$ cat src/rtl/dffram_pkg.sv
// rtl/dffram_pkg.sv - shared types and constants for the DFF RAM byte sequencer
package dffram_pkg;

  typedef enum logic [1:0] {
    IDLE  = 2'd0,
    WR_LO = 2'd1,
    WR_HI = 2'd2,
    RD    = 2'd3
  } state_t;

  localparam int PKG_DWIDTH = 4;
  localparam int BYTEWIDTH  = 2 * PKG_DWIDTH;
  localparam int NREQ       = 2;

  localparam logic LOHI_LO = 1'b0;
  localparam logic LOHI_HI = 1'b1;

endpackage

$ cat src/rtl/dffram_rr_arb2.sv
// rtl/dffram_rr_arb2.sv - two-way round-robin arbiter, pointer moves only on a grant
module dffram_rr_arb2 (
  input  logic       clk,
  input  logic       rst,
  input  logic [1:0] req,
  input  logic       enable,
  output logic [1:0] gnt
);

  logic r_ptr;

  always_comb begin
    gnt = 2'b00;
    if (enable) begin
      if (req == 2'b11) gnt = r_ptr ? 2'b10 : 2'b01;
      else              gnt = req;
    end
  end

  // The winner loses priority to the other requester next time.
  always_ff @(posedge clk or posedge rst) begin
    if (rst)         r_ptr <= 1'b0;
    else if (gnt[0]) r_ptr <= 1'b1;
    else if (gnt[1]) r_ptr <= 1'b0;
  end

endmodule

$ cat src/rtl/dffram_byte_sequencer.sv
// rtl/dffram_byte_sequencer.sv - byte read/write sequencing onto a nibble-wide 2R1W DFF RAM
module dffram_byte_sequencer
  import dffram_pkg::*;
#(
  parameter int AWIDTH = 4,
  parameter int DWIDTH = PKG_DWIDTH
) (
  input  logic [0:0]            clk,
  input  logic [0:0]            rst,
  input  logic [NREQ-1:0]       req_valid,
  output logic [NREQ-1:0]       req_ready,
  input  logic [NREQ-1:0]       req_we,
  input  logic [2*AWIDTH-1:0]   req_addr,
  input  logic [2*2*DWIDTH-1:0] req_wdata,
  output logic [NREQ-1:0]       rsp_valid,
  output logic [2*DWIDTH-1:0]   rsp_data,
  output logic [AWIDTH-1:0]     ram_addr_a,
  output logic [DWIDTH-1:0]     ram_wdata_a,
  output logic                  ram_lohi_a,
  output logic                  ram_w_en,
  output logic [AWIDTH-1:0]     ram_addr_b,
  output logic                  ram_lohi_b,
  input  logic [DWIDTH-1:0]     ram_rdata_a,
  input  logic [DWIDTH-1:0]     ram_rdata_b
);

  state_t                r_state;
  logic                  r_owner;
  logic [AWIDTH-1:0]     r_addr;
  logic [2*DWIDTH-1:0]   r_wdata;

  logic [1:0]            w_gnt;
  logic                  w_sel;
  logic                  w_we;
  logic [AWIDTH-1:0]     w_addr;
  logic [2*DWIDTH-1:0]   w_wdata;

  dffram_rr_arb2 u_arb (
    .clk    (clk),
    .rst    (rst),
    .req    (req_valid),
    .enable (r_state == IDLE),
    .gnt    (w_gnt)
  );

  assign req_ready = w_gnt;
  assign w_sel     = w_gnt[1];
  assign w_we      = w_sel ? req_we[1] : req_we[0];
  assign w_addr    = w_sel ? req_addr[2*AWIDTH-1:AWIDTH] : req_addr[AWIDTH-1:0];
  assign w_wdata   = w_sel ? req_wdata[4*DWIDTH-1:2*DWIDTH] : req_wdata[2*DWIDTH-1:0];

  always_ff @(posedge clk or posedge rst) begin
    if (rst) begin
      r_state     <= IDLE;
      r_owner     <= 1'b0;
      r_addr      <= '0;
      r_wdata     <= '0;
      rsp_valid   <= '0;
      rsp_data    <= '0;
      ram_addr_a  <= '0;
      ram_wdata_a <= '0;
      ram_lohi_a  <= LOHI_LO;
      ram_w_en    <= 1'b0;
      ram_addr_b  <= '0;
      ram_lohi_b  <= LOHI_LO;
    end else begin
      rsp_valid <= '0;
      case (r_state)
        IDLE: begin
          if (|w_gnt) begin
            r_owner    <= w_sel;
            r_addr     <= w_addr;
            r_wdata    <= w_wdata;
            ram_addr_a <= w_addr;
            ram_lohi_a <= LOHI_LO;
            if (w_we) begin
              ram_wdata_a <= w_wdata[DWIDTH-1:0];
              ram_w_en    <= 1'b1;
              r_state     <= WR_LO;
            end else begin
              ram_addr_b <= w_addr;
              ram_lohi_b <= LOHI_HI;
              ram_w_en   <= 1'b0;
              r_state    <= RD;
            end
          end
        end
        WR_LO: begin
          ram_addr_a  <= r_addr;
          ram_wdata_a <= r_wdata[2*DWIDTH-1:DWIDTH];
          ram_lohi_a  <= LOHI_HI;
          ram_w_en    <= 1'b1;
          r_state     <= WR_HI;
        end
        WR_HI: begin
          ram_w_en           <= 1'b0;
          ram_lohi_a         <= LOHI_LO;
          rsp_valid[r_owner] <= 1'b1;
          rsp_data           <= r_wdata;
          r_state            <= IDLE;
        end
        RD: begin
          // Both nibbles are read in the same cycle through the two read ports.
          ram_lohi_b         <= LOHI_LO;
          rsp_data           <= {ram_rdata_b, ram_rdata_a};
          rsp_valid[r_owner] <= 1'b1;
          r_state            <= IDLE;
        end
        default: r_state <= IDLE;
      endcase
    end
  end

endmodule

$ cat config.mk
export PLATFORM = asap7
export DESIGN_NAME = dffram_byte_sequencer
export DESIGN_NICKNAME = d
export VERILOG_FILES = /design/src/rtl/dffram_pkg.sv /design/src/rtl/dffram_rr_arb2.sv /design/src/rtl/dffram_byte_sequencer.sv
export SDC_FILE = /design/constraint.sdc
export NUM_CORES = 1
export LEC_CHECK = 0
export BUFFER_PORTS_ARGS = -buffer_cell BUFx2_ASAP7_75t_R
export CAP_MARGIN = 10
export CORE_ASPECT_RATIO = 2
export CORE_MARGIN = 1.5
export CORE_UTILIZATION = 45
export CORNER = TC
export DETAILED_ROUTE_END_ITERATION = 16
export PLACE_DENSITY = 0.71
export SYNTH_ARGS = -nofsm -noshare
export SYNTH_HDL_FRONTEND = slang
export SYNTH_SLANG_ARGS = --single-unit
$ cat constraint.sdc
# times in ps, capacitances in fF
create_clock -name clk -period 337 [get_ports clk]
set_input_delay 33.7 -clock clk [delete_from_list [all_inputs] [get_ports clk]]
set_output_delay 33.7 -clock clk [all_outputs]
set_load 1 [all_outputs]
$ cat asap7_excerpts/config.mk
# Some lines of asap7/config.mk
# The design's config.mk overrides what is set with ?=.
export DONT_USE_CELLS          = *x1p*_ASAP7* *xp*_ASAP7*
export DONT_USE_CELLS          += SDF* ICG*
export PLACE_DENSITY ?= 0.60
export MIN_ROUTING_LAYER       ?= M2
export MIN_CLK_ROUTING_LAYER   ?= M4
export MAX_ROUTING_LAYER       ?= M7
$ cat asap7_excerpts/tech.lef
# Some lines of asap7/lef/asap7_tech_1x_201209.lef
LAYER M2
  TYPE ROUTING ;
  DIRECTION HORIZONTAL ;
  WIDTH 0.018 ;
  PITCH 0.045 0.036 ;
END M2
LAYER M3
  TYPE ROUTING ;
  DIRECTION VERTICAL ;
  PITCH 0.036 ;
  WIDTH 0.018 ;
END M3
LAYER M4
  TYPE ROUTING ;
  DIRECTION HORIZONTAL ;
  PITCH 0.048 ;
  WIDTH 0.024 ;
END M4
LAYER M5
  TYPE ROUTING ;
  DIRECTION VERTICAL ;
  PITCH 0.048 ;
  WIDTH 0.024 ;
END M5
LAYER M6
  TYPE ROUTING ;
  DIRECTION HORIZONTAL ;
  PITCH 0.064 ;
  WIDTH 0.032 ;
END M6
LAYER M7
  TYPE ROUTING ;
  DIRECTION VERTICAL ;
  PITCH 0.064 ;
  WIDTH 0.032 ;
  TYPE ROUTING ;
  DIRECTION VERTICAL ;
END M7
# Some lines of asap7/lef/asap7sc7p5t_28_R_1x_220121a.lef
SITE asap7sc7p5t
  CLASS CORE ;
  SIZE 0.054 BY 0.270 ;
END asap7sc7p5t
$ cat asap7_excerpts/setRC.tcl
# Some lines of asap7/setRC.tcl
# kohm/um and fF/um, for estimates until the routed wires are extracted.
set_layer_rc -layer M2 -resistance 4.62311E-02 -capacitance 1.84542E-01
set_layer_rc -layer M3 -resistance 3.63251E-02 -capacitance 1.53955E-01
set_layer_rc -layer M4 -resistance 2.03083E-02 -capacitance 1.89434E-01
set_layer_rc -layer M5 -resistance 1.93005E-02 -capacitance 1.71593E-01
set_layer_rc -layer M6 -resistance 1.18619E-02 -capacitance 1.76146E-01
set_layer_rc -layer M7 -resistance 1.25311E-02 -capacitance 1.47030E-01
set_wire_rc -signal -resistance 3.23151E-02 -capacitance 1.73323E-01
set_wire_rc -clock -resistance 5.13971E-02 -capacitance 1.44549E-01
$ cat asap7_excerpts/cells.lib
/* An excerpt, not the whole library; the values are those that the flow read. Cells: for some kinds
   of gate, the type with the most total area after synthesis of the first run. It also covers part
   of the worst setup path after layout of the first run. Some of that path's arcs have their delay
   table, with only the index points near the path's slews and loads. Of an arc's conditions, only
   those that set its delay on the path are kept. All files have the units and conditions of the
   first. Other cells, attributes and tables are omitted. */
/* asap7/lib/NLDM/asap7sc7p5t_AO_RVT_TT_nldm_211120.lib.gz */
library (asap7sc7p5t_AO_RVT_TT_nldm_211120) {
  delay_model : table_lookup;
  capacitive_load_unit (1,ff);
  leakage_power_unit : "1pW";
  time_unit : "1ps";
  voltage_unit : "1V";
  input_threshold_pct_fall : 50;
  input_threshold_pct_rise : 50;
  nom_temperature : 25;
  nom_voltage : 0.7;
  output_threshold_pct_fall : 50;
  output_threshold_pct_rise : 50;
  slew_lower_threshold_pct_fall : 10;
  slew_lower_threshold_pct_rise : 10;
  slew_upper_threshold_pct_fall : 90;
  slew_upper_threshold_pct_rise : 90;
  operating_conditions (PVT_0P7V_25C) {
    process : 1;
    temperature : 25;
    voltage : 0.7;
  }
  cell (AOI21x1_ASAP7_75t_R) {
    area : 0.11664;
    leakage_power () {
      value : 126.959;
    }
    pin (Y) {
      direction : output;
      function : "(!A1 * !B) + (!A2 * !B)";
    }
    pin (A1) {
      direction : input;
      capacitance : 1.11252;
    }
    pin (A2) {
      direction : input;
      capacitance : 0.963289;
    }
    pin (B) {
      direction : input;
      capacitance : 1.13437;
    }
  }
}
/* asap7/lib/NLDM/asap7sc7p5t_INVBUF_RVT_TT_nldm_220122.lib.gz */
library (asap7sc7p5t_INVBUF_RVT_TT_nldm_211120) {
  lu_table_template (delay_template_7x7_x1) {
    variable_1 : input_net_transition;
    variable_2 : total_output_net_capacitance;
  }
  cell (BUFx3_ASAP7_75t_R) {
    area : 0.08748;
    pin (Y) {
      direction : output;
      function : "A";
      timing () {
        related_pin : "A";
        timing_sense : positive_unate;
        timing_type : combinational;
        cell_rise (delay_template_7x7_x1) {
          index_1 ("20, 40, 80");
          index_2 ("23.04, 46.08");
          values ( \
            "50.1283, 80.6707", \
            "55.5787, 85.9752", \
            "62.842, 93.3083" \
          );
        }
      }
    }
    pin (A) {
      direction : input;
      capacitance : 0.62959;
    }
  }
  cell (INVx1_ASAP7_75t_R) {
    area : 0.04374;
    leakage_power () {
      value : 51.1588;
    }
    pin (Y) {
      direction : output;
      function : "!A";
    }
    pin (A) {
      direction : input;
      capacitance : 0.619928;
    }
  }
}
/* asap7/lib/NLDM/asap7sc7p5t_OA_RVT_TT_nldm_211120.lib.gz */
library (asap7sc7p5t_OA_RVT_TT_nldm_211120) {
  lu_table_template (delay_template_7x7_x1) {
    variable_1 : input_net_transition;
    variable_2 : total_output_net_capacitance;
  }
  cell (OA21x2_ASAP7_75t_R) {
    area : 0.10206;
    leakage_power () {
      value : 177.822;
    }
    pin (Y) {
      direction : output;
      function : "(A1 * B) + (A2 * B)";
      timing () {
        related_pin : "B";
        timing_sense : positive_unate;
        timing_type : combinational;
        when : "(A1 * !A2)";
        cell_rise (delay_template_7x7_x1) {
          index_1 ("10, 20, 40");
          index_2 ("1.44, 2.88, 5.76");
          values ( \
            "22.9436, 26.6196, 33.0126", \
            "25.2324, 28.9025, 35.2839", \
            "29.2952, 33.0099, 39.4472" \
          );
        }
      }
    }
    pin (A1) {
      direction : input;
      capacitance : 0.554684;
    }
    pin (A2) {
      direction : input;
      capacitance : 0.584891;
    }
    pin (B) {
      direction : input;
      capacitance : 0.572654;
    }
  }
}
/* asap7/lib/NLDM/asap7sc7p5t_SEQ_RVT_TT_nldm_220123.lib */
library (asap7sc7p5t_SEQ_RVT_TT_nldm_220123) {
  lu_table_template (delay_template_7x7) {
    variable_1 : input_net_transition;
    variable_2 : total_output_net_capacitance;
  }
  cell (DFFASRHQNx1_ASAP7_75t_R) {
    area : 0.37908;
    leakage_power () {
      value : 288.555;
    }
    pin (QN) {
      direction : output;
      function : "IQN";
      timing () {
        related_pin : "CLK";
        timing_sense : non_unate;
        timing_type : rising_edge;
        cell_rise (delay_template_7x7) {
          index_1 ("20, 40");
          index_2 ("2.88, 5.76, 11.52");
          values ( \
            "70.0939, 84.197, 108.496", \
            "75.668, 89.7751, 114.05" \
          );
        }
      }
    }
    pin (CLK) {
      direction : input;
      capacitance : 0.462899;
    }
    pin (D) {
      direction : input;
      capacitance : 0.561679;
    }
    pin (RESETN) {
      direction : input;
      capacitance : 0.73979;
    }
    pin (SETN) {
      direction : input;
      capacitance : 1.07945;
    }
    ff (IQN,IQNN) {
      clear : "!SETN";
      clocked_on : "CLK";
      next_state : "!D";
      preset : "!RESETN";
    }
  }
}
/* asap7/lib/NLDM/asap7sc7p5t_SIMPLE_RVT_TT_nldm_211120.lib.gz */
library (asap7sc7p5t_SIMPLE_RVT_TT_nldm_211120) {
  lu_table_template (delay_template_7x7_x1) {
    variable_1 : input_net_transition;
    variable_2 : total_output_net_capacitance;
  }
  cell (AND3x1_ASAP7_75t_R) {
    area : 0.08748;
    pin (Y) {
      direction : output;
      function : "(A * B * C)";
      timing () {
        related_pin : "A";
        timing_sense : positive_unate;
        timing_type : combinational;
        cell_rise (delay_template_7x7_x1) {
          index_1 ("40, 80, 160");
          index_2 ("0.72, 1.44");
          values ( \
            "30.938, 34.7693", \
            "37.527, 41.366", \
            "46.8281, 50.8046" \
          );
        }
      }
    }
    pin (A) {
      direction : input;
      capacitance : 0.589755;
    }
    pin (B) {
      direction : input;
      capacitance : 0.553015;
    }
    pin (C) {
      direction : input;
      capacitance : 0.55229;
    }
  }
  cell (NAND2x1_ASAP7_75t_R) {
    area : 0.08748;
    leakage_power () {
      value : 91.2355;
    }
    pin (Y) {
      direction : output;
      function : "(!A) + (!B)";
    }
    pin (A) {
      direction : input;
      capacitance : 0.990183;
    }
    pin (B) {
      direction : input;
      capacitance : 0.990331;
    }
  }
}
Word-level counts from Yosys, hierarchy flattened
Index checks and enable logic that the tools add are counted.

Register bits after elaboration: 41. Memories: 0. Latch bits: 0. RAM bits: 0. ROM bits: 0. Output and inout bits: 27.

Magnitude comparators: 2. Add/sub/neg operators: 0. Equal/unequal tests: 7. Shifts and indexed selects: 0. Multiplexer cells: 28. Bitwise operators: 1. Reduce and logical (&&, ||, !) cells: 15. Multiply operators: 0. Div/mod/pow operators: 0.

Operator list (number): 4-bit 2-to-1 mux (4); 4-bit one-hot mux with 2 select lines (2); 8-bit one-hot mux with 2 select lines (1); 2-bit 2-to-1 mux (6); 1-bit 2-to-1 mux (9); 3-bit AND reduction (3); 8-bit 2-to-1 mux (1); 2-bit nonzero test (4); 2-bit equality test, second input constant (3); 2-bit != test, second input constant (3); 1-bit one-hot mux with 3 select lines (2); 2-bit one-hot mux with 3 select lines (1); 2-bit AND reduction (3); 2-bit OR reduction (2); 3-bit nonzero test (1); 2-bit by 1-bit equality test with 1-bit output, second input constant (1); 2-bit zero test (1); 1-bit by 2-bit < comparator with 1-bit output, second input constant (1); 1-bit one-hot mux with 2 select lines (1); 1-bit demux with 1-bit select (1); 1-bit >= comparator, second input constant (1); 1-bit logical AND (1); 1-bit inverter (1).

Logic depth before layout (Yosys ltp)
Gate-level depths: netlist of the first run.

Depth after elaboration: 7. Depth in mapped cells: 9. Gate-level depth less buffers: 6.

Cells and area by module
A second synthesis of the first run with hierarchy kept.

Cell total of the unflattened synthesis: 228. Area, all modules: 32.338 um^2.

By module, submodules not included: dffram_byte_sequencer (sequential area each 15.163 um^2, cells an instance 218, instances 1, area an instance 31.260 um^2); dffram_rr_arb2 (sequential area each 0.379 um^2, cells an instance 10, instances 1, area an instance 1.079 um^2).

Least setup slack after synthesis of the first run
No wires, ideal clock.

Path kind: reg2reg. From: reg r_state[0]. To: reg ram_wdata_a[0]. Clock period less this slack: 261.0 ps. Buffers on the path: 1. Setup slack: 76.0 ps. Data arrival time: 242.1 ps. Stages on the path, launching flop included: 8. Required time: 318.1 ps. Setup time: 18.9 ps. Path through: DFFASRHQNx1 -> INVx2 -> OR3x1 -> BUFx6f -> INVx3 -> OA211x2 -> NOR3x1 -> OA21x2.

Word-level cells in the longest chain between the ends: 6. Elaborated cells between the ends (all ways): 13. Classes of those cells: 3 x eq/ne; 6 x mux; 4 x reduce/logical.

RTL lines: from (decl) (RTL line dffram_byte_sequencer.sv:27) `state_t r_state;`; from (signal assigned) (RTL line dffram_byte_sequencer.sv:54) `r_state <= IDLE;`; from (signal assigned) (RTL line dffram_byte_sequencer.sv:79) `r_state <= WR_LO;`; from (signal assigned) (RTL line dffram_byte_sequencer.sv:84) `r_state <= RD;`; 2-bit zero test (RTL line dffram_byte_sequencer.sv:42, dffram_byte_sequencer.sv:68); 2-bit 2-to-1 mux (RTL line dffram_rr_arb2.sv:14) `if (enable) begin`; 8-bit 2-to-1 mux (RTL line dffram_byte_sequencer.sv:50) `assign w_wdata = w_sel ? req_wdata[4*DWIDTH-1:2*DWIDTH] : req_wdata[2*DWIDTH-1:0];`; 4-bit 2-to-1 mux (RTL line dffram_byte_sequencer.sv:76) `if (w_we) begin`; 4-bit 2-to-1 mux (RTL line dffram_byte_sequencer.sv:70) `if (|w_gnt) begin`; 4-bit one-hot mux with 2 select lines (RTL line dffram_byte_sequencer.sv:68) `case (r_state)`; to (signal assigned) (RTL line dffram_byte_sequencer.sv:77) `ram_wdata_a <= w_wdata[DWIDTH-1:0];`; to (signal assigned) (RTL line dffram_byte_sequencer.sv:90) `ram_wdata_a <= r_wdata[2*DWIDTH-1:DWIDTH];`; to (decl) (RTL line dffram_byte_sequencer.sv:18) `output logic [DWIDTH-1:0] ram_wdata_a,`.

Several ways; a longest one is shown, not always the timed one. The select of a mux whose other input is x is not followed. A chain may end at the register's enable or synchronous reset.

Worst setup path in the final report of the first run
From: reg r_state[1]. To: out req_ready[0].

Word-level cells in the longest chain between the ends: 2.

RTL lines: 2-bit zero test (RTL line dffram_byte_sequencer.sv:42) `.enable (r_state == IDLE),`; 2-bit 2-to-1 mux (RTL line dffram_rr_arb2.sv:14); to (decl) (RTL line dffram_byte_sequencer.sv:11) `output logic [NREQ-1:0] req_ready,`.

No other way between the ends.

Use of the excerpt's cells after synthesis of the first run
Instances and area: DFFASRHQNx1 (number 41, area of all instances 15.542 um^2); OA21x2 (number 25, area of all instances 2.552 um^2); AOI21x1 (number 16, area of all instances 1.866 um^2); NAND2x1 (number 19, area of all instances 1.662 um^2); INVx1 (number 35, area of all instances 1.531 um^2); AND3x1 (number 11, area of all instances 0.962 um^2); BUFx3 (number 3, area of all instances 0.262 um^2); types not in the excerpt (22) (number 83, area of all instances 9.142 um^2); all cells (number 233, area of all instances 33.519 um^2).

Slew, load and delay along the final worst setup path of the first run
Loads are pin plus wire capacitance. Wire resistance can move a delay away from a plain table lookup.

Path kind: reg2out. Clock arrival at the launching flip-flop: 58.4 ps.

Arc by arc: DFFASRHQNx1 (pins CLK -> QN, edges rise -> rise, input wire delay 0.0 ps, slew at the input 27.6 ps, load capacitance 3.75 fF, arc delay 76.3 ps, arrival at the output 134.7 ps); BUFx3 (pins A -> Y, edges rise -> rise, input wire delay 0.2 ps, slew at the input 47.9 ps, load capacitance 23.20 fF, arc delay 52.5 ps, arrival at the output 187.5 ps); AND3x1 (pins A -> Y, edges rise -> rise, input wire delay 11.0 ps, slew at the input 84.9 ps, load capacitance 1.40 fF, arc delay 41.7 ps, arrival at the output 240.2 ps); OA21x2 (pins B -> Y, edges rise -> rise, input wire delay 0.1 ps, slew at the input 19.9 ps, load capacitance 1.98 fF, arc delay 26.5 ps, arrival at the output 266.9 ps); BUFx2 (pins A -> Y, edges rise -> rise, input wire delay 0.1 ps, slew at the input 15.4 ps, load capacitance 1.23 fF, arc delay 20.2 ps, arrival at the output 287.2 ps).

Data arrival time: 287.3 ps. Required time: 303.3 ps. Setup slack: 16.0 ps.

==> results.txt, run 1 <==
- Run status: complete, no violations
- After synthesis the netlist holds a flip-flop and latch count of between 40 and 50.
- Sequential group share of total power: a little over a third
- The worst setup path is of the flip-flop to primary output kind.
- For this run, the number of standard cells in the final layout without fillers is around 430.
- From bottom edge to top edge, the die measures 15.2 microns.
- Via count normalized by instance count: between 5 and 6
- For this run, the total global-route usage over all layers was measured as under 10%.
- Ports: 65
* TritonCTS clock tree: built
- Clock tree synthesis inserted a total of 5 buffers.
* Worst-skew pair later-pin latency: ~58 ps
* Leakage: about 0.027 uW
* Clock skew: 4.45 ps
- The analysis attributes to net switching a power of between 300 and 400 uW.
- The first detailed-routing pass took 4 iterations.
- Worst Tran Pin Value: between 100 and 150 ps
- Timing analysis after detailed placement gives a worst setup slack of ~33 ps.
* Setup TNS Final: 0 ps
- In this run the worst path has a maximum fanout of 22.
* Antenna fix cells: 0
- The area growth from synthesis to layout is 27.8%.
- In this design, the stage delay of the slowest critical-path cell is ~76 ps.
* Part of the power in combinational logic: around 54%
- The count of endpoints failing hold in the final timing report is 0.
* CP startpoint kind: flip-flop
- For the worst setup path, the data required time is 303 ps.
- Across the VDD grid, the largest voltage drop is 3.86 mV.
* Endpoint type of the worst setup path: primary output
* Fraction of layout cells with a size suffix above 1: 40.5%
- Endpoint arrival time on the critical path: around 290 ps
* Critical path origin: r_state[1]$_DFFE_PP0P_
- Register clock-pin slew on the reported worst setup and hold paths: approximately 28 ps
- Average routed wire per standard cell: ~1.7 microns
* Worst hold start: ram_rdata_a[0]
* Setup slack of the critical path after layout: about 16 ps
- Die Area: between 100 and 150 sq um
- IO Port Bufs: between 60 and 70
- The initial utilization of the core area, before any placement, comes to 46.7%.
- Setup repair after global routing left no endpoint under its margin.
* Maximum clock frequency: ~3100 MHz
- After synthesis, the mean cell area works out to between 0.1 and 0.15 sq um.
- Proportion of power drawn by the clock network: under 10%
* Final weighted congestion of routability-driven global placement: around 0.53
- No sink is reached through more buffers than the 2 on the longest clock path.
- CP cell instances: BUFx3, AND3x1, OA21x2, BUFx2
- H-tree levels: 2
- Launch instance of the worst register-to-register path: r_state[1]$_DFFE_PP0P_
* Top cell type's share of synthesized area: 46.4%
* Share of synthesized flip-flops with an asynchronous set or reset: 100%
- Top cells by area in the synthesized netlist: DFFASRHQNx1_ASAP7_75t_R 46%, OA21x2_ASAP7_75t_R 7.6%, AOI21x1_ASAP7_75t_R 5.6%
- Pwr dens: roughly 20,000 nW/um^2
* Tightest Hold Check Type: input port to flip-flop
* DRT antenna net count: 0
* Setup violations, final: 0
- Total global routing overflow: 0
- Final-report max-slew violation count: 0
- In the layout the commonest cells are 68 x BUFx2_ASAP7_75t_R, 41 x DFFASRHQNx1_ASAP7_75t_R, 41 x TIEHIx1_ASAP7_75t_R.
- The cell count after synthesis came out at 233.
- Power Internal: about 520 uW
* Relative max-transition margin: between 50% and 60%
- After synthesis, the netlist uses 29 different library cells.
- The wire-length estimate of the detail-placed layout is about 580 microns.
- Flip-flop cell with the highest count after synthesis: DFFASRHQNx1_ASAP7_75t_R
* Minimum period implied by the final worst setup slack: 321 ps
- The first global-routing pass estimated between 1 and 1.5 mm of wire.
- Largest net degree at the start of global routing: 42
- Most common cell after layout, fill and taps aside: BUFx2_ASAP7_75t_R
- After floorplanning, the core was sized to cover ~70 sq um.
* Nets: roughly 380
- Summing over every cut layer, the via total after detailed routing is roughly 2,500.
- The biggest area contributor in the post-synthesis netlist is DFFASRHQNx1_ASAP7_75t_R.
- DRC violation count after routing: 0
- Number of max-capacitance violations reported: 0
* Clock sink count: just over 40
- Post-CTS timing repair inserted 0 buffers for setup.
* Area of the mapped netlist: approximately 34 sq um
- Starting DRC count in detailed routing: 87
- For this run, the number of Yosys warnings is 1.
- Cell Rows: 44
* Placed cell count: 417
- The tree is rooted in a BUFx4_ASAP7_75t_R.
- Critical-path top delay cell: DFFASRHQNx1_ASAP7_75t_R
* Number of global-route vias before repair: about 2,400
* Final wirelength: 724 microns
- The floorplan step set the die width to 9.10 microns.
* Final period util: 95.3%
- Of the total power, the share spent switching nets is between 30 and 40%.
* Sequential share of the synthesized area: roughly 46%
==> flip-flops by register name (all words and copies together), names as in the netlist <==
signal / cells
ram_wdata_a: 4
rsp_data: 8
r_state: 2
r_wdata: 8
ram_lohi_a: 1
r_addr: 4
u_arb.r_ptr: 1
ram_lohi_b: 1
r_owner: 1
ram_addr_a: 4
ram_addr_b: 4
rsp_valid: 2
ram_w_en: 1
==> stage by stage <==
stage	hold slack (ps)	instance area (sq um)	util, %	total power [uW]
4_1_cts	10.7	42.8	59.6	845
5_1_grt	10.5	42.8	59.6	875
6_report	10.7	42.8	59.6	840
2_1_floorplan	41.7	35.3	-	678
3_5_place_dp	57.1	41.8	58.1	764
3_3_place_gp	56.6	41.8	58.1	760
==> synth_stat cells, types with 2 or more instances <==
master	count
DFFASRHQNx1_ASAP7_75t_R	41
INVx1_ASAP7_75t_R	35
OA21x2_ASAP7_75t_R	25
NAND2x1_ASAP7_75t_R	19
AO21x1_ASAP7_75t_R	18
AOI21x1_ASAP7_75t_R	16
AND3x1_ASAP7_75t_R	11
BUFx2_ASAP7_75t_R	10
OA211x2_ASAP7_75t_R	9
OR3x1_ASAP7_75t_R	6
AND2x2_ASAP7_75t_R	4
AO221x1_ASAP7_75t_R	4
OA222x2_ASAP7_75t_R	4
OA31x2_ASAP7_75t_R	4
OR4x1_ASAP7_75t_R	4
BUFx3_ASAP7_75t_R	3
BUFx6f_ASAP7_75t_R	3
NOR2x1_ASAP7_75t_R	3
OR2x2_ASAP7_75t_R	3
OAI21x1_ASAP7_75t_R	2
==> power groups by stage <==
| stage | logic [uW] | registers [uW] | clock network [uW] |
|---|---|---|---|
| 2_1_floorplan | 378 | 301 | 0 |
| 3_3_place_gp | 456 | 304 | 0 |
| 3_5_place_dp | 458 | 305 | 0 |
| 4_1_cts | 461 | 300 | 84.0 |
| 5_1_grt | 483 | 305 | 87.6 |
| 6_report | 457 | 300 | 83.3 |
==> final timing paths <==
check / end / slack [ps] / cells after the start
max: req_ready[0] / 16 / 4
min: rsp_data[0]$_DFFE_PP0P_ / 11 / 4
max reg2reg: ram_wdata_a[1]$_DFFE_PP0P_ / 29 / 4
min reg2reg: rsp_data[7]$_DFFE_PP0P_ / 56 / 1
max in group asynchronous: u_arb.r_ptr$_DFFE_PP0P_ / 289 / 3
min in group asynchronous: ram_lohi_a$_DFFE_PP0P_ / 12 / 3
==> critical path: cells and delay by family, from the launching register on <==
family,cells,cell delay [ps]
flops,1,76
buf+inv,2,73
simple gates,1,42
compound gates,1,27
==> repair_timing <==
item,CTS,global route
gates resized for setup,0,0
hold endpoints to repair,4,0
hold buffers,4,0
endpoints found under the setup margin,0,0
==> kinds of logic after synthesis <==
group	share of synthesized area, %
other	0.130
buffers and inverters	9.48
DFF	46.4
and+or+nand+nor	15.1
AOI/OAI and AO/OA	29.0
==> cell type report <==
class                           instances  area [sq um]
Multi-Input combinational cell        137          14.8
Fill cell                             422          29.0
Tap cell                               88          2.57
Clock inverter                          3         0.262
Timing Repair Buffer                   76          5.66
Clock buffer                            5         0.510
Sequential cell                        41          15.5
Inverter                               38          1.75
Tie cell                               41          1.79
==> routing by layer <==
metal / vias up / track usage (%) / routed length [microns]
M1: 962 / - / -
M2: 1323 / 12.7 / 239
M3: 134 / 14.3 / 378
M4: 36 / 2.60 / 72
M5: 0 / 2.65 / 34
M6: 0 / 0 / 0
M7: - / 0 / 0
(Power assumes the default switching activity.)
==> run 2: changes to the inputs <==
BUFFER_PORTS_ARGS = not set   (was -buffer_cell BUFx2_ASAP7_75t_R)
DONT_BUFFER_PORTS = 1   (was not set)
PLACE_DENSITY = 0.63   (was 0.71)
==> results.txt, run 2 (synthesis gave the netlist of run 1 again) <==
- The post-layout net count came to 334 (was 378).
- Endpoint arrival time on the critical path: 356 ps (was 287 ps)
* Critical path origin: r_state[0]$_DFFE_PP0P_ (was r_state[1]$_DFFE_PP0P_)
- CP Depth: 4 (unchanged)
- The instance count after placement with tap cells included came to 355 (was 417).
- Register clock-pin slew on the reported worst setup and hold paths: 24 ps (was 28 ps)
* Number of global-route vias before repair: 2,276 (was 2,405)
* Antenna fix cells: 0 (unchanged)
- Cell Rows: 44 (unchanged)
- The die boundary height came to 15.2 microns (unchanged).
- The routed wire length came to 752 microns (was 724 microns).
- End of the critical path: ram_wdata_a[1]$_DFFE_PP0P_ (was req_ready[0])
* Pwr dens: 20,600 nW/um^2 (was 19,600 nW/um^2)
- The number of ports placed on the die boundary is 65 (unchanged).
- Relative max-transition margin: 58.5% (was 60.0%)
- The category of the worst setup path launch point is a flip-flop (unchanged).
- The number of detailed-route iterations in the first pass was 4 (unchanged).
- The data required time at the worst endpoint came to 389 ps (was 303 ps).
* GRT Overall Usage: 6.80% (was 6.66%)
- Leakage: 0.0242 uW (was 0.0269 uW)
- Tightest Hold Check Type: input port to flip-flop (unchanged)
- The net switching power figure was 311 uW (was 324 uW).
- Number of hold buffers added after cts: 19 (was 4)
- The final count of pins violating max slew is 0 (unchanged).
* Clock sink count: 41 (unchanged)
* Number of instances resized during post-cts repair: 0 (unchanged)
- Run status: complete, no violations (unchanged)
- Vias after detailed routing: 2,357 (was 2,455)
* Commonest cells after routing, fill and taps aside: 41 x DFFASRHQNx1_ASAP7_75t_R, 41 x TIEHIx1_ASAP7_75t_R, 35 x INVx1_ASAP7_75t_R (was 68 x BUFx2_ASAP7_75t_R, 41 x DFFASRHQNx1_ASAP7_75t_R, 41 x TIEHIx1_ASAP7_75t_R)
* Setup TNS Final: 0 ps (unchanged)
- Post-CTS setup buffer count: 0 (unchanged)
- The post-placement cell area came to 37.3 sq um (was 41.8 sq um).
- The slew at the pin with the worst max-slew slack came to 133 ps (was 128 ps).
* Wire length of the first global-routing pass: 1.14 mm (was 1.16 mm)
- The endpoint of the worst-slack reg-to-reg timing path is ram_wdata_a[1]$_DFFE_PP0P_ (unchanged).
- Minimum period implied by the final worst setup slack: 304 ps (was 321 ps)
- The area of the placeable core is 71.9 sq um (unchanged).
- The HPWL after detailed placement came to 588 microns (was 576 microns).
- The cell at the slowest stage of the critical path was DFFASRHQNx1_ASAP7_75t_R (unchanged).
* Clock tree buffer depth: 2 (unchanged)
* Number of max-capacitance violations reported: 0 (unchanged)
* Part of the power in combinational logic: 50.2% (was 54.4%)
- Power Internal: 510 uW (was 516 uW)
* Setup slack of the critical path after layout: 32.9 ps (was 16.0 ps)
* Final period util: 90.2% (was 95.3%)
- Clock skew: 3.08 ps (was 4.45 ps)
- The post-route DRC violation count is 0 (unchanged).
* Pre-CTS setup slack: 33.6 ps (was 32.7 ps)
- Largest net degree at the start of global routing: 42 (unchanged)
- The count of endpoints failing hold in the final timing report is 0 (unchanged).
* Total global routing overflow: 0 (unchanged)
* Floorplan die width: 9.10 microns (unchanged)
- Share of total power consumed by net switching: 37.8% (was 38.6%)
- Maximum clock frequency: 3290 MHz (was 3120 MHz)
- The depth of the worst register-to-register path is 4 (unchanged).
- The average wire length per cell after detail routing came to 1.95 microns (was 1.69 microns).
- Die Area: 138 sq um (unchanged)
- The critical path buffer and inverter count is 0 (was 2).
- Family of cells with the greatest summed delay on the critical path: simple AND/OR/NAND/NOR gates (was flip-flops)
- Proportion of power drawn by the clock network: 12.8% (was 9.9%)
- The final non-filler cell total came to 385 (was 429).
- The clock insertion delay at the later pin of the skew report is 57 ps (was 58 ps).
* Starting DRC count in detailed routing: 55 (was 87)
- Endpoint type of the worst setup path: flip-flop (was primary output)
- The fill cell total of the finished layout is 409 (was 422).
* Launch instance of the worst register-to-register path: r_state[0]$_DFFE_PP0P_ (was r_state[1]$_DFFE_PP0P_)
- Worst-path fanout max: 10 (was 22)
- The port buffer count was 0 (was 64).
* TritonCTS clock tree: built (unchanged)
- Root Driver: BUFx4_ASAP7_75t_R (unchanged)
- RSZ-0062 raised after global routing: false (unchanged)
- The maximum resistive drop on vdd came to 3.38 mV (was 3.86 mV).
* Registers with the most flip-flops: r_wdata x8, rsp_data x8 (unchanged)
- Cts bufs inserted: 5 (unchanged)
- The antenna violation net count after detailed routing is 0 (unchanged).
* Via count normalized by instance count: 6.12 (was 5.72)
- Setup CP Type: flip-flop to flip-flop (was flip-flop to primary output)
- The number of endpoints failing setup at the final stage came to 0 (unchanged).
- The highest cell delay on the worst timing path is 83 ps (was 76 ps).
- The initial core utilization was 46.7% (unchanged).
- The last weighted congestion value of the routability-driven placer came to 0.602 (was 0.526).
* CP cell instances: AND3x1, AND3x1, NOR3x1, OA21x2 (was BUFx3, AND3x1, OA21x2, BUFx2)
- Fin area: 39.9 sq um (was 42.8 sq um)
* H-tree levels: 2 (unchanged)
* Sequential group share of total power: 37.0% (was 35.7%)
- The area growth from synthesis to final layout came to 19.2% (was 27.8%).
- The worst-case register-to-register setup slack was 33 ps (was 29 ps).
- The share of post-route cells with drive strength above 1 is 31.6% (was 40.5%).
- The most numerous cell type found on the critical path is AND3x1_ASAP7_75t_R.
## run 2: how the worst min path moves through the flow
stage,to,from,cells past startpoint,slack (ps)
6_report,r_wdata[3]$_DFFE_PP0P_,req_wdata[3],2,2
5_1_grt,r_addr[0]$_DFFE_PP0P_,req_addr[0],2,1
4_1_cts,r_wdata[2]$_DFFE_PP0P_,req_wdata[2],2,0.3
3_5_place_dp,ram_addr_b[0]$_DFFE_PP0P_,req_addr[0],2,46
3_3_place_gp,ram_addr_b[0]$_DFFE_PP0P_,req_addr[0],2,46
2_1_floorplan,ram_addr_b[0]$_DFFE_PP0P_,req_addr[0],2,42
## run 2: power groups by stage
stage	clock [uW]	combinational, uW	sequential, uW
2_1_floorplan	0	378	301
3_3_place_gp	0	402	308
3_5_place_dp	0	405	309
4_1_cts	106	414	304
5_1_grt	111	435	309
6_report	105	412	304
## run 2: area by class of cell
class,count,area (sq um),area share (%)
clock buffers,8,1.06,2.66
inverters,38,1.75,4.38
multi-input cells,137,14.8,36.9
flip-flops and latches,41,15.5,38.9
well taps,88,2.57,6.42
tie cells,41,1.79,4.49
repair buffers,32,2.48,6.20
## run 2: through the flow
stage | total power (uW) | utilization, % | hold WS (ps)
6_report | 821 | 55.6 | 2.46
3_3_place_gp | 710 | 51.9 | 45.6
2_1_floorplan | 678 | - | 41.7
5_1_grt | 854 | 55.6 | 1.22
3_5_place_dp | 714 | 51.9 | 45.6
4_1_cts | 824 | 55.3 | 0.295
## run 2: worst reg2reg max path: cells and delay by family (launching register included)
| family | cells | stage delay [ps] |
|---|---|---|
| DFF | 1 | 83 |
| and+or+nand+nor | 3 | 184 |
| AOI/OAI and AO/OA | 1 | 33 |
## run 2: routing by layer
metal / up-vias / wire (microns) / global-route usage (%)
M4: 30 / 102 / 4.16
M7: - / 0 / 0
M2: 1294 / 230 / 12.0
M1: 874 / - / -
M3: 159 / 379 / 14.1
M6: 0 / 0 / 0
M5: 0 / 40 / 2.89
==> run 3: changes to the inputs <==
RECOVER_POWER = 50   (was not set)
==> results.txt, run 3 (synthesis gave the netlist of run 1 again) <==
- Run status: complete, no violations (unchanged).
- The die boundary height came to 15.2 microns (unchanged).
- The M2 routed wirelength after detailed routing came to 226 microns (was 230 microns).
- Average routed wire per standard cell: 1.95 microns (about the same)
- Estimated wirelength of the detail-placed design: 588 microns (unchanged)
- Family of cells with the greatest summed delay on the critical path: compound AO/OA/AOI/OAI gates (was simple AND/OR/NAND/NOR gates)
- The antenna violation net count after detailed routing was 0 (unchanged).
- Commonest cells after routing, fill and taps aside: 41 x DFFASRHQNx1_ASAP7_75t_R, 41 x TIEHIx1_ASAP7_75t_R, 36 x INVx1_ASAP7_75t_R (was 41 x DFFASRHQNx1_ASAP7_75t_R, 41 x TIEHIx1_ASAP7_75t_R, 35 x INVx1_ASAP7_75t_R).
- CP startpoint kind: flip-flop (unchanged)
- Cell Rows: 44 (unchanged)
- The final clock skew was 3.10 ps (was 3.08 ps).
- Clock tree buffer depth: 2 (unchanged)
- Via count normalized by instance count: 6.23 (was 6.12)
* Share of total power consumed by net switching: 37.8% (about the same)
- Worst-skew pair later-pin latency: 57 ps (about the same)
- The total length of routed M4 wires was 102 microns (unchanged).
- Tightest Hold Check Type: input port to flip-flop (unchanged)
- Nets: 334 (unchanged)
* Setup TNS Final: 0 ps (unchanged)
* Setup CP Type: flip-flop to flip-flop (unchanged)
- Part of the power in combinational logic: 50.2% (about the same)
- Final-report max-slew violation count: 0 (unchanged)
- The routed via count was 2,400 (was 2,357).
- The endpoint class of the critical path is a flip-flop (unchanged).
- Leakage: 0.0241 uW (was 0.0242 uW)
- Register clock-pin slew on the reported worst setup and hold paths: 24 ps (about the same)
- The final worst-path cycle share is 91.7% (was 90.2%).
- Starting density of the core: 46.7% (unchanged)
- RSZ-0062 raised after global routing: false (unchanged).
* Worst hold-check slack: 2.40 ps (was 2.46 ps)
- The count of max-cap constraint violations came to 0 (unchanged).
* Fin area: 39.9 sq um (about the same)
- Area after detailed placement: 37.3 sq um (unchanged)
- Antenna fix cells: 0 (unchanged)
- Required time of the worst setup path: 377 ps (was 389 ps)
- The full die area is 138 sq um (unchanged).
- CP cell instances: INVx1, OR3x1, INVx3, OA211x2, NOR3x1, OA21x2 (was AND3x1, AND3x1, NOR3x1, OA21x2)
- The critical path buffer and inverter count came to 2 (was 0).
- Minimum period implied by the final worst setup slack: 309 ps (was 304 ps)
- The maximum resistive drop on vdd came to 3.38 mV (about the same).
* Worst-path fanout max: 15 (was 10)
- IO Port Bufs: 0 (unchanged)
- The total internal power is 509 uW (was 510 uW).
- The clock tree from TritonCTS was built (unchanged).
- Registers with the most flip-flops: r_wdata x8, rsp_data x8 (unchanged).
* Iteration count of the initial detailed-routing pass: 3 (was 4)
- Worst Tran Pin Value: 185 ps (was 133 ps)
- Cts bufs inserted: 5 (unchanged)
- Final Hold Viols: 0 (unchanged)
- Biggest cell delay along the critical path: 72 ps (was 83 ps)
- Endpoint arrival time on the critical path: 349 ps (was 356 ps)
- The routed wire length came to 751 microns (was 752 microns).
- Critical-path top delay cell: DFFASRHQNx1_ASAP7_75t_R (unchanged)
- The wire length on M3 was 382 microns (was 379 microns).
* Clock sink count: 41 (unchanged)
* Wire length of the first global-routing pass: 1.14 mm (unchanged)
- Standard cell core area: 71.9 sq um (unchanged)
- Root Driver: BUFx4_ASAP7_75t_R (unchanged)
- Setup violations, final: 0 (unchanged)
- The area growth from synthesis to final layout was 19.0% (was 19.2%).
- The power share of the sequential group is 36.9% (was 37.0%).
- Fraction of layout cells with a size suffix above 1: 31.3% (was 31.6%)
- Final weighted congestion of routability-driven global placement: 0.602 (unchanged)
- Relative max-transition margin: 42.1% (was 58.5%)
- Proportion of power drawn by the clock network: 12.9% (was 12.8%)
- Number of global-route vias before repair: 2,276 (unchanged)
* Starting DRC count in detailed routing: 54 (was 55)
- The net switching power figure is 310 uW (was 311 uW).
- The number of ports placed on the die boundary was 65 (unchanged).
- Total global routing overflow: 0 (unchanged)
* H-tree levels: 2 (unchanged)
- Post-CTS setup buffer count: 0 (unchanged)
- Floorplan die width: 9.10 microns (unchanged)
- Largest net degree at the start of global routing: 42 (unchanged)
- Maximum clock frequency: 3240 MHz (was 3290 MHz)
- The power per unit of standard cell area came to 20,500 nW/um^2 (was 20,600 nW/um^2).
- GRT Overall Usage: 6.80% (unchanged)
- The post-route DRC violation count is 0 (unchanged).
-- run 3: metrics by stage --
| step | total power (uW) | cells | setup slack [ps] | util [%] |
|---|---|---|---|---|
| finish | 819 | 385 | 28.1 | 55.5 |
| global route | 852 | 385 | 16.0 | 55.5 |
| CTS | 824 | 382 | 34.3 | 55.3 |
| detailed placement | 714 | 355 | 33.6 | 51.9 |
| global placement | 710 | 355 | 36.6 | 51.9 |
| floorplan | 678 | 273 | 76.0 | - |
-- run 3: path summary, 6_finish.rpt --
check | start | end | slack, ps | cells past startpoint
hold reg to reg | rsp_data[3]$_DFFE_PP0P_ | rsp_data[3]$_DFFE_PP0P_ | 56 | 1
setup / recovery | r_state[1]$_DFFE_PP0P_ | ram_wdata_a[1]$_DFFE_PP0P_ | 28 | 6
min in group asynchronous | rst | rsp_data[0]$_DFFE_PP0P_ | 26 | 3
setup reg to reg | r_state[1]$_DFFE_PP0P_ | ram_wdata_a[1]$_DFFE_PP0P_ | 28 | 6
max in group asynchronous | rst | ram_lohi_b$_DFFE_PP0P_ | 266 | 3
hold / removal | req_wdata[3] | r_wdata[3]$_DFFE_PP0P_ | 2 | 2
-- run 3: power by group through the flow --
stage | logic (uW) | clock network, uW | registers (uW)
3_5_place_dp | 405 | 0 | 309
4_1_cts | 414 | 106 | 304
2_1_floorplan | 378 | 0 | 301
5_1_grt | 433 | 111 | 307
3_3_place_gp | 402 | 0 | 308
6_report | 411 | 105 | 303
-- run 3: repair_timing --
item                      CTS  global route
hold endpoints to repair   17             3
hold buffers               19             3
resized for setup           0             0
-- run 3: per-layer routing --
layer | track usage (%) | up-vias | share of wire (%)
M2 | 12.0 | 1332 | 30
M3 | 14.1 | 164 | 51
M1 | - | 874 | -
M4 | 4.16 | 30 | 14
M5 | 2.89 | 0 | 5.2
M7 | 0 | - | 0
M6 | 0 | 0 | 0
-- run 3: area by class of cell --
| cell class | instances | area, sq um |
|---|---|---|
| Tap cell | 88 | 2.57 |
| Tie cell | 41 | 1.79 |
| Sequential cell | 41 | 15.5 |
| Multi-Input combinational cell | 137 | 14.8 |
| Inverter | 38 | 1.71 |
| Timing Repair Buffer | 32 | 2.45 |
| Fill cell | 413 | 32.0 |
| Clock buffer | 8 | 1.06 |
